--- src/rtl/tmds_encoder_multi.sv ---
// NUM_CH-channel DVI TMDS encoder: 2-stage pipeline with one running-disparity counter per channel.
// Define HDMI_ISLAND_EN to add i_mode/i_aux for TERC4 data-island and video guard-band periods.
module tmds_encoder_multi #(
   parameter int NUM_CH = 3,
   parameter int DISP_W = 5
) (
   input  logic                       i_clk,
   input  logic                       i_rst,
   input  logic [8*NUM_CH-1:0]        i_data,
   input  logic [2*NUM_CH-1:0]        i_ctrl,
   input  logic                       i_de,
`ifdef HDMI_ISLAND_EN
   input  logic [1:0]                 i_mode,
   input  logic [4*NUM_CH-1:0]        i_aux,
`endif
   output logic [10*NUM_CH-1:0]       o_tmds,
   output logic [DISP_W*NUM_CH-1:0]   o_disp
);

   typedef enum logic [1:0] {
      P_CTRL   = 2'b00,
      P_VIDEO  = 2'b01,
      P_ISLAND = 2'b10,
      P_GUARD  = 2'b11
   } period_t;

   localparam logic [9:0]              TOK_00    = 10'b1101010100;
   localparam logic signed [DISP_W-1:0] DISP_ZERO = '0;

   function automatic logic [3:0] popcount8(input logic [7:0] v);
      logic [3:0] n;
      n = '0;
      for (int unsigned i = 0; i < 8; i++) n = n + {3'b000, v[i]};
      return n;
   endfunction

   function automatic logic [9:0] ctrl_token(input logic [1:0] c);
      logic [9:0] t;
      case (c)
         2'b00:   t = 10'b1101010100;
         2'b01:   t = 10'b0010101011;
         2'b10:   t = 10'b0101010100;
         default: t = 10'b1010101011;
      endcase
      return t;
   endfunction

`ifdef HDMI_ISLAND_EN
   function automatic logic [9:0] terc4(input logic [3:0] n);
      logic [9:0] t;
      case (n)
         4'd0:    t = 10'b1010011100;
         4'd1:    t = 10'b1001100011;
         4'd2:    t = 10'b1011100100;
         4'd3:    t = 10'b1011100010;
         4'd4:    t = 10'b0101110001;
         4'd5:    t = 10'b0100011110;
         4'd6:    t = 10'b0110001110;
         4'd7:    t = 10'b0100111100;
         4'd8:    t = 10'b1011001100;
         4'd9:    t = 10'b0100111001;
         4'd10:   t = 10'b0110011100;
         4'd11:   t = 10'b1011000110;
         4'd12:   t = 10'b1010001110;
         4'd13:   t = 10'b1001110001;
         4'd14:   t = 10'b0101100011;
         default: t = 10'b1011000011;
      endcase
      return t;
   endfunction
`endif

   period_t in_period;
   period_t s1_period;

`ifdef HDMI_ISLAND_EN
   assign in_period = period_t'(i_mode);
`else
   assign in_period = i_de ? P_VIDEO : P_CTRL;
`endif

   always_ff @(posedge i_clk) begin
      if (i_rst) s1_period <= P_CTRL;
      else       s1_period <= in_period;
   end

   for (genvar k = 0; k < NUM_CH; k++) begin : g_ch
      localparam bit GUARD_HI = (k % 3) == 1;

      logic [7:0]               d;
      logic [8:0]               qm_d;
      logic [8:0]               s1_qm;
      logic [1:0]               s1_ctrl;
      logic [9:0]               sym_d;
      logic [9:0]               sym_q;
      logic signed [DISP_W-1:0] cnt_d;
      logic signed [DISP_W-1:0] cnt_q;
`ifdef HDMI_ISLAND_EN
      logic [3:0]               s1_aux;
`endif

      assign d = i_data[8*k +: 8];

      // Stage 1: transition-minimised word q_m
      always_comb begin
         logic [3:0] n1;
         logic       use_xnor;
         n1       = popcount8(d);
         use_xnor = (n1 > 4'd4) || ((n1 == 4'd4) && !d[0]);
         qm_d     = '0;
         qm_d[0]  = d[0];
         for (int unsigned i = 1; i < 8; i++)
            qm_d[i] = use_xnor ? ~(qm_d[i-1] ^ d[i]) : (qm_d[i-1] ^ d[i]);
         qm_d[8]  = ~use_xnor;
      end

      always_ff @(posedge i_clk) begin
         if (i_rst) begin
            s1_qm   <= '0;
            s1_ctrl <= '0;
`ifdef HDMI_ISLAND_EN
            s1_aux  <= '0;
`endif
         end else begin
            s1_qm   <= qm_d;
            s1_ctrl <= i_ctrl[2*k +: 2];
`ifdef HDMI_ISLAND_EN
            s1_aux  <= i_aux[4*k +: 4];
`endif
         end
      end

      // Stage 2: DC balance; bal = n1q - n0q of q_m[7:0]
      always_comb begin
         int         bal;
         int         delta;
         logic [7:0] q;
         logic       q8;
         q     = s1_qm[7:0];
         q8    = s1_qm[8];
         bal   = 2 * int'(popcount8(q)) - 8;
         delta = 0;
         sym_d = ctrl_token(s1_ctrl);
         cnt_d = '0;
         case (s1_period)
            P_VIDEO: begin
               if ((cnt_q == DISP_ZERO) || (bal == 0)) begin
                  sym_d = {~q8, q8, q8 ? q : ~q};
                  delta = q8 ? bal : -bal;
               end else if (((cnt_q > DISP_ZERO) && (bal > 0)) ||
                            ((cnt_q < DISP_ZERO) && (bal < 0))) begin
                  sym_d = {1'b1, q8, ~q};
                  delta = (q8 ? 2 : 0) - bal;
               end else begin
                  sym_d = {1'b0, q8, q};
                  delta = bal - (q8 ? 0 : 2);
               end
               cnt_d = cnt_q + DISP_W'(delta);
            end
`ifdef HDMI_ISLAND_EN
            P_ISLAND: sym_d = terc4(s1_aux);
            P_GUARD:  sym_d = GUARD_HI ? 10'b0100110011 : 10'b1011001100;
`endif
            default: ;
         endcase
      end

      always_ff @(posedge i_clk) begin
         if (i_rst) begin
            sym_q <= TOK_00;
            cnt_q <= '0;
         end else begin
            sym_q <= sym_d;
            cnt_q <= cnt_d;
         end
      end

      assign o_tmds[10*k +: 10]        = sym_q;
      assign o_disp[DISP_W*k +: DISP_W] = cnt_q;
   end

endmodule

--- config.mk ---
export PLATFORM = asap7
export DESIGN_NAME = tmds_encoder_multi
export DESIGN_NICKNAME = d
export VERILOG_FILES = /design/src/rtl/tmds_encoder_multi.sv
export SDC_FILE = /design/constraint.sdc
export NUM_CORES = 1
export LEC_CHECK = 0
export BUFFER_PORTS_ARGS = -buffer_cell BUFx4_ASAP7_75t_R
export CAP_MARGIN = 10
export CELL_PAD_IN_SITES_DETAIL_PLACEMENT = 0
export CELL_PAD_IN_SITES_GLOBAL_PLACEMENT = 1
export CORE_AREA = 1 1 17 17.2
export CORNER = TC
export CTS_CLUSTER_SIZE = 20
export DETAILED_ROUTE_END_ITERATION = 10
export DIE_AREA = 0 0 18 18.2
export PLACE_DENSITY_LB_ADDON = 0.1
export SETUP_SLACK_MARGIN = 20.0
export SLEW_MARGIN = 20
export SYNTH_ARGS = -nofsm -noshare
export SYNTH_HDL_FRONTEND = slang
export SYNTH_SLANG_ARGS = --single-unit
--- constraint.sdc ---
# times in ps, capacitances in fF
create_clock -name i_clk -period 630 [get_ports i_clk]
set_input_delay 31.5 -clock i_clk [delete_from_list [all_inputs] [get_ports i_clk]]
set_output_delay 31.5 -clock i_clk [all_outputs]
set_load 1 [all_outputs]
==> flow_summary.json, run 1 <==
{
  "path_clk_slew_ps": 30,
  "cts_tree": "done",
  "synth_cells": 575,
  "layoutNonFillerInstCount": 874,
  "relSlewSlack_pct": 40.6,
  "worstSetupStartpoint": "g_ch[0].s1_qm[0]",
  "grt_usage_pct": 5.75,
  "grt_max_degree": 38,
  "critPathKind": "flip-flop to flip-flop",
  "die_h_um": 18.2,
  "drive_gt1_share_pct": 56.2,
  "wl_um": 1500,
  "setup_ws_ps": -35.7,
  "failed_checks": "negative setup slack",
  "vias": 5088,
  "crit_arrival_ps": 721,
  "slowest_delay_ps": 82,
  "end_kind": "flip-flop",
  "grt_pass1_vias": 5153,
  "ys.flop_type": "DFFHQNx1",
  "synth_cell_types": 46,
  "slew_viol_final": 0,
  "synth-seq-area-share_pct": 29.5,
  "leakage_nw": 89.0,
  "yosys_warnings": 1,
  "fmax_mhz": 1500,
  "fp-row-count": 59,
  "m2_length_um": 608,
  "syn_area_per_cell_um2": 0.131,
  "synth_area_um2": 75.2,
  "fin_worst_hold_slack_ps": 6.07,
  "fin_crit_ps": 666,
  "m4_length_um": 82,
  "maxCapViolations": 0,
  "start_kind": "flip-flop",
  "gr-total-overflow": 0,
  "ios": 78,
  "power_density_nw_per_um2": 15200,
  "cts_max_path_buffers": 2,
  "final_antenna_net_count": 0,
  "ir_drop_mv": 5.00,
  "gp_congestion": 0.534,
  "clock_latency_ps": 67,
  "place_ws_ps": -94.0,
  "critPathTopFamily": "adder cells",
  "nNetsFinal": 806,
  "dp.cells": 818,
  "via_per_inst": 5.82,
  "area_delta_synth_final_pct": 30.2,
  "die_area_um2": 328,
  "diodes": 0,
  "io_buffers": 74,
  "clock_skew_ps": 5.12,
  "wl_per_cell_um": 1.72,
  "hold_path_class": "primary input to flip-flop",
  "drt_iter0_markers": 66,
  "hold_viol_final": 0,
  "r2r-start": "g_ch[0].s1_qm[0]",
  "fp.dieW_um": 18,
  "start_util_pct": 29.6,
  "run_status": "finished, violations left",
  "finalSetupViolations": 5,
  "layout_commonest_cell": "INVx1",
  "cp_data_required_time_ps": 686,
  "top_layer": "M5",
  "synthArstFlopShare_pct": 0,
  "cts_htree_levels": 3,
  "crit_slowest_cell": "FAx1",
  "synth-seq-cells": 76,
  "cp_max_fo": 4,
  "route.m3.wl_um": 762,
  "hp-start": "i_ctrl[2]",
  "hpwlAfterDp_um": 1200,
  "final_cell_mix": "90 x INVx1, 88 x BUFx3, 83 x BUFx4, 75 x DFFHQNx1, 62 x XNOR2x2",
  "path_buf_inv": 1,
  "rsz0062_at_grt": "yes",
  "cts_buffers": 9,
  "power.total_w": 0.00149,
  "clkSinkCount": 76,
  "grt_pass1_wl_um": 2400,
  "path_cells": "FAx1, FAx1, FAx1, FAx1, INVx1, AND3x1, AOI211x1, NAND2x1, OR2x2, AO32x1, XNOR2x2, FAx1, XNOR2x2, XNOR2x2, AND2x2",
  "finalCritPeriodShare_pct": 106,
  "tightest_slew_ps": 190,
  "dr.pass1.iters": 4,
  "cts_root_buf": "BUFx4",
  "drc": 0,
  "crit_top_cell": "FAx1",
  "core_area_um2": 254
}
-- tightest hold or removal path: stages --
cell	delay [ps]
BUFx2	15
BUFx4	24
AND2x2	19
-- cells by family after synthesis --
logic type / Yosys count / share of synthesized area, %
AO/OA/AOI/OAI: 112 / 17.6
XOR/XNOR: 88 / 18.8
adder cells (fa/ha/maj): 33 / 7.89
buffers and inverters: 121 / 8.46
flip-flops: 76 / 29.5
other: 1 / 0.0582
AND/OR/NAND/NOR: 144 / 17.7
-- area by class of cell --
type / count / area (um^2)
Tie cell: 3 / 0.131
Sequential cell: 76 / 22.2
Fill cell: 1296 / 156
Tap cell: 118 / 3.44
Clock inverter: 7 / 1.44
Inverter: 95 / 4.27
Multi-Input combinational cell: 377 / 47.3
Clock buffer: 9 / 0.919
Timing Repair Buffer: 189 / 18.2
-- routing by layer --
metal / vias up / track usage (%)
M1: 2139 / -
M2: 2721 / 12.1
M3: 179 / 12.1
M4: 49 / 1.94
M5: 0 / 1.74
M6: 0 / 0
M7: - / 0
-- path summary, 6_finish.rpt --
path,endpoint,slack (ps),cells past startpoint
worst max register to register,g_ch[0].cnt_q[3],-36,15
worst min register to register,g_ch[0].sym_q[8],76,1
worst max-delay path,g_ch[0].cnt_q[3],-36,15
worst min-delay path,g_ch[1].s1_ctrl[0],6,3
-- cell usage after synthesis (2+ instances only) --
| library cell | n | share of area, % |
|---|---|---|
| AOI21x1 | 9 | 1.4 |
| AO221x1 | 4 | 0.78 |
| DFFHQNx1 | 76 | 29 |
| AND2x2 | 51 | 5.9 |
| INVx1 | 93 | 5.4 |
| BUFx2 | 20 | 1.9 |
| AND3x2 | 2 | 0.27 |
| OAI21x1 | 20 | 3.1 |
| OA31x2 | 5 | 1.5 |
| OR3x1 | 9 | 1.0 |
| AO31x2 | 2 | 0.62 |
| AND3x1 | 18 | 2.1 |
| NAND3x1 | 2 | 0.43 |
| OR2x2 | 12 | 1.4 |
| AO32x1 | 4 | 0.62 |
| FAx1 | 22 | 6.0 |
| BUFx3 | 2 | 0.23 |
| AO21x2 | 2 | 0.27 |
| OA211x2 | 8 | 1.2 |
| XOR2x2 | 24 | 5.1 |
| NOR3x1 | 3 | 0.64 |
| AND4x1 | 8 | 1.1 |
| AOI211x1 | 3 | 0.70 |
| OA21x2 | 22 | 3.0 |
| XNOR2x1 | 2 | 0.47 |
| NAND2x1 | 22 | 2.6 |
| MAJx2 | 11 | 1.9 |
| AO21x1 | 27 | 3.1 |
| BUFx6f | 2 | 0.39 |
| XNOR2x2 | 62 | 13 |
| OR4x1 | 6 | 0.81 |
| NOR2x1 | 8 | 0.93 |
-- sequential cells by signal (all words and copies together), names as in the netlist --
name          flops
g_ch.cnt_q       12
s1_period         1
g_ch.s1_ctrl      6
g_ch.s1_qm       27
g_ch.sym_q       30
-- through the flow --
| step | util, % | setup TNS [ps] | area [um^2] |
|---|---|---|---|
| after floorplan | - | -280 | 75.6 |
| after global placement | 35.9 | -361 | 91.2 |
| after detailed placement | 35.9 | -496 | 91.2 |
| after CTS | 37.9 | -73.0 | 96.2 |
| after global routing | 38.6 | -243 | 97.9 |
| final | 38.6 | -66.5 | 97.9 |
-- repair_timing --
action                                 CTS  global route
setup endpoints to repair               35            20
pin swaps                               21            21
gates resized for setup                  6            14
endpoints found under the hold margin   15             1
hold buffers                            13             1
setup buffers                           14            12
-- report_power, final --
part / internal (W) / switching (W) / total (W)
sequential: 0.000190 / 0.0000308 / 0.000221
combinational: 0.000702 / 0.000466 / 0.00117
clock: 0.0000342 / 0.0000650 / 0.0000992
total: 0.000926 / 0.000562 / 0.00149
No activity file was read; power rests on OpenSTA's default activity.
==> inputs of run 2 (changes only) <==
SETUP_SLACK_MARGIN = default   (was 20.0)
==> flow_summary.json, run 2 (synthesized netlist as in run 1, its figures left out) <==
{
  "cts_root_buf": "BUFx4",
  "fillers": 1255,
  "fmax_mhz": 1500,
  "layoutNonFillerInstCount": 860,
  "hold_viol_final": 0,
  "grt_pass1_wl_um": 2420,
  "final_cell_mix": "91 x INVx1, 86 x BUFx3, 83 x BUFx4, 75 x DFFHQNx1, 62 x XNOR2x2",
  "die_h_um": 18.2,
  "dr.pass1.iters": 4,
  "final_antenna_net_count": 0,
  "power.total_w": 0.00142,
  "intPower_w": 0.000885,
  "multi_input_area_um2": 46.9,
  "crit_arrival_ps": 721,
  "io_buffers": 74,
  "m4_length_um": 75,
  "drc": 0,
  "finalCritPeriodShare_pct": 106,
  "largest_reg_flops": 30,
  "cts_max_path_buffers": 2,
  "leakage_nw": 85.6,
  "via_per_inst": 5.80,
  "fp-row-count": 59,
  "p_sw_w": 0.000531,
  "slew_viol_final": 0,
  "clock_skew_ps": 4.64,
  "ir_drop_mv": 4.81,
  "area_delta_synth_final_pct": 26.5,
  "die_area_um2": 328,
  "ios": 78,
  "power_density_nw_per_um2": 14900,
  "drive_gt1_share_pct": 54.6,
  "wl_per_cell_um": 1.73,
  "maxCapViolations": 0,
  "layout_commonest_cell": "INVx1",
  "finalSetupViolations": 2,
  "cts_htree_levels": 3,
  "fin_crit_ps": 668,
  "vias": 4989,
  "grt_usage_pct": 5.76,
  "path_cells": "FAx1, FAx1, FAx1, FAx1, INVx1, AND3x1, AOI211x1, NAND2x1, OR2x2, AO32x1, XNOR2x2, FAx1, XNOR2x2, XNOR2x2, AND2x2",
  "failed_checks": "negative setup slack",
  "hold_path_class": "primary input to flip-flop",
  "crit_top_cell": "FAx1",
  "regMostFlops": "g_ch.sym_q",
  "cp_max_fo": 4,
  "nNetsFinal": 793,
  "top_regs": "g_ch.sym_q (30), g_ch.s1_qm (27), g_ch.cnt_q (12)",
  "run_status": "finished, violations left",
  "power_frac_clock_pct": 6.4,
  "p_sw_share_pct": 37.5,
  "cts_buffers": 9,
  "rsz0062_at_grt": "yes",
  "core_area_um2": 254,
  "clock_latency_ps": 64,
  "grt_pass1_vias": 5111,
  "hpwlAfterDp_um": 1200,
  "crit_slowest_cell": "FAx1",
  "grt_max_degree": 38,
  "gr-total-overflow": 0,
  "dpl_cell_area_um2": 90.3,
  "clkSinkCount": 76,
  "tightest_slew_ps": 186,
  "critPathKind": "flip-flop to flip-flop",
  "drt_iter0_markers": 91,
  "place_ws_ps": -85.4,
  "wl_um": 1490,
  "start_util_pct": 29.6,
  "m2_length_um": 619,
  "cp_data_required_time_ps": 683,
  "slowest_delay_ps": 80,
  "end_kind": "flip-flop",
  "diodes": 0,
  "fp.dieW_um": 18,
  "relSlewSlack_pct": 41.9,
  "dp.cells": 812,
  "seq_power_share_pct": 15.6,
  "cts_tree": "done",
  "setup_ws_ps": -37.8,
  "path_clk_slew_ps": 23,
  "route.m3.wl_um": 735,
  "finish.instance_area_um2": 95.1,
  "power_frac_comb_pct": 78.0,
  "start_kind": "flip-flop",
  "register_area_um2": 22.2,
  "gp_congestion": 0.559
}
-- run 2: changes by cell type in the layout (fill, tap and decap cells not counted), moves of 2 or more --
cell,before,now
BUFx3,88,86
INVx6,3,0
BUFx6f,12,5
CKINVDCx5p33,2,0
BUFx2,14,12
-- run 2: final timing paths --
path	from	end	slack, ps	cells after the start
max	g_ch[0].s1_qm[1]	g_ch[0].cnt_q[3]	-38	15
min	i_de	s1_period[0]	6	3
max reg2reg	g_ch[0].s1_qm[1]	g_ch[0].cnt_q[3]	-38	15
min reg2reg	g_ch[0].s1_qm[8]	g_ch[0].sym_q[8]	79	1
-- run 2: critical path: cells and delay by family (launching register included) --
kind,cells,cell delay (ps)
buf+inv,1,28
xor+xnor,3,110
flops,1,64
fa+ha+maj,5,290
simple gates,4,104
compound gates,2,59
-- run 2: cell type report --
class | instances | area share, %
timing repair buffer | 176 | 17.5
clock inverter | 3 | 0.261
sequential | 76 | 23.3
clock buffer | 12 | 1.38
tie | 3 | 0.138
tap | 118 | 3.62
inverter | 95 | 4.46
multi-input combinational | 377 | 49.4
-- run 2: power by group through the flow --
stage,Clock (W),Combinational (W),Sequential (W)
floorplan,0,0.000828,0.000219
global placement,0,0.00104,0.000228
detailed placement,0,0.00104,0.000228
CTS,0.0000939,0.00109,0.000222
global route,0.0000987,0.00115,0.000224
finish,0.0000909,0.00110,0.000221
-- run 2: timing repair --
item,CTS,global route
hold endpoints to repair,13,0
gates cloned,0,0
hold buffers,11,0
pin swaps,21,8
endpoints found under the setup margin,19,15
setup buffers,21,2
gates resized for setup,4,4
-- run 2: layer usage --
metal  vias up  GRT usage (%)  share of wire (%)
M7           -              0                  0
M6           0              0                  0
M5           0           2.08                3.7
M4          52           1.63                5.1
M3         164           11.8                 49
M2        2658           12.5                 42
M1        2115              -                  -
-- run 2: per-stage QoR --
stage                     TNS, ps  util [%]  hold WS, ps
after floorplan              -281         -         37.5
after global placement       -369      35.6         58.7
after detailed placement     -493      35.6         58.6
after CTS                   -70.2      37.3         2.69
after global routing         -157      37.5        0.826
final                       -44.1      37.5         6.46
==> inputs of run 3 (changes only) <==
CELL_PAD_IN_SITES_DETAIL_PLACEMENT = 1   (was 0)
==> flow_summary.json, run 3 (synthesized netlist as in run 1, its figures left out) <==
{
  "run_status": "finished, violations left",
  "failed_checks": "negative setup slack",
  "diodes": 0,
  "crit_arrival_ps": 716,
  "gr-total-overflow": 0,
  "drc": 0,
  "setup_ws_ps": -33.1,
  "regMostFlops": "g_ch.sym_q",
  "leakage_nw": 87.5,
  "drive_gt1_share_pct": 55.0,
  "cts_buffers": 9,
  "via_per_inst": 5.92,
  "fmax_mhz": 1510,
  "cp_max_fo": 3,
  "cts_htree_levels": 3,
  "grt_usage_pct": 6.03,
  "largest_reg_flops": 30,
  "slowest_delay_ps": 79,
  "fp-row-count": 59,
  "area_delta_synth_final_pct": 28.3,
  "clkSinkCount": 76,
  "power_density_nw_per_um2": 15300,
  "path_cells": "FAx1, FAx1, FAx1, FAx1, INVx1, AND3x1, AOI211x1, NAND2x1, OR2x2, AO32x1, XNOR2x2, FAx1, XNOR2x2, XNOR2x2, AND2x2",
  "gp_congestion": 0.559,
  "cts_max_path_buffers": 2,
  "start_kind": "flip-flop",
  "ios": 78,
  "grt_pass1_vias": 5367,
  "hpwlAfterDp_um": 1270,
  "final_antenna_net_count": 0,
  "path_buf_inv": 1,
  "crit_top_cell": "FAx1",
  "drt_iter0_markers": 80,
  "dr.pass1.iters": 4,
  "relSlewSlack_pct": 38.5,
  "setup_tns_ps": -79.5,
  "layout_commonest_cell": "INVx1",
  "top_regs": "g_ch.sym_q (30), g_ch.s1_qm (27), g_ch.cnt_q (12)",
  "fin_crit_ps": 663,
  "maxCapViolations": 0,
  "ir_drop_mv": 4.20,
  "die_h_um": 18.2,
  "io_buffers": 74,
  "grt_max_degree": 38,
  "cts_root_buf": "BUFx4",
  "hold_viol_final": 0,
  "fp.dieW_um": 18,
  "vias": 5121,
  "cp_data_required_time_ps": 683,
  "clock_skew_ps": 4.46,
  "nNetsFinal": 797,
  "finalCritPeriodShare_pct": 105,
  "final_cell_mix": "91 x INVx1, 87 x BUFx3, 83 x BUFx4, 75 x DFFHQNx1, 62 x XNOR2x2",
  "critPathTopFamily": "adder cells",
  "core_area_um2": 254,
  "wl_um": 1570,
  "die_area_um2": 328,
  "slew_viol_final": 0,
  "hold_path_class": "primary input to flip-flop",
  "fillers": 1523,
  "end_kind": "flip-flop",
  "cts_tree": "done",
  "critPathKind": "flip-flop to flip-flop",
  "wl_per_cell_um": 1.82,
  "fin_worst_hold_slack_ps": 5.64,
  "clock_latency_ps": 65,
  "rsz0062_at_grt": "yes",
  "start_util_pct": 29.6,
  "path_clk_slew_ps": 24,
  "finalSetupViolations": 4,
  "grt_pass1_wl_um": 2530,
  "crit_slowest_cell": "FAx1",
  "tightest_slew_ps": 197
}
run 3: timing repair:
item | 4_1_cts | 5_1_grt
gates cloned | 0 | 0
setup buffers | 22 | 5
resized for setup | 9 | 5
pin swaps | 23 | 8
endpoints found under the hold margin | 13 | 0
hold buffers | 11 | 0
endpoints found under the setup margin | 20 | 17
run 3: cell type report:
class / count / area, um^2 / area share, %
Inverter: 95 / 4.26 / 4.41
Sequential cell: 76 / 22.2 / 23.0
Tap cell: 118 / 3.44 / 3.57
Clock buffer: 13 / 1.84 / 1.91
Clock inverter: 3 / 0.467 / 0.484
Multi-Input combinational cell: 377 / 47.0 / 48.7
Timing Repair Buffer: 180 / 17.1 / 17.8
Tie cell: 3 / 0.131 / 0.136
run 3: final timing paths:
kind	depth (start not counted)	start	slack [ps]	endpoint
max	15	g_ch[0].s1_qm[1]	-33	g_ch[0].cnt_q[3]
min	3	i_de	6	s1_period[0]
max reg2reg	15	g_ch[0].s1_qm[1]	-33	g_ch[0].cnt_q[3]
min reg2reg	1	g_ch[0].s1_qm[8]	79	g_ch[0].sym_q[8]
run 3: worst reg2reg max path, delay by kind of cell, from the launching register on:
family	cells	stage delay (ps)
XOR/XNOR	3	110
buffers and inverters	1	29
AO/OA/AOI/OAI	2	55
flip-flops	1	65
AND/OR/NAND/NOR	4	102
adder cells (fa/ha/maj)	5	291
run 3: through the flow:
stage	cell area, um^2	total power, W	cells	setup slack [ps]	util [%]
final	96.4	0.00148	865	-33.1	38.0
after global routing	96.4	0.00154	865	-60.9	38.0
after CTS	95.9	0.00147	861	-36.9	37.8
after detailed placement	90.3	0.00127	812	-86.5	35.6
after global placement	90.3	0.00127	812	-71.3	35.6
after floorplan	75.3	0.00105	577	-75.9	-
run 3: where the power goes:
group / internal (W) / switching, W / total [W]
combinational: 0.000683 / 0.000461 / 0.00114
sequential: 0.000190 / 0.0000308 / 0.000221
clock: 0.0000587 / 0.0000556 / 0.000114
run 3: per-layer routing:
layer	routed length, um	share of wire [%]	track usage, %	vias to the layer above
M1	-	-	-	2124
M6	0	0	0	0
M5	56	3.6	2.03	0
M2	659	42	13.0	2793
M7	0	0	0	-
M4	73	4.6	1.59	55
M3	783	50	12.7	149
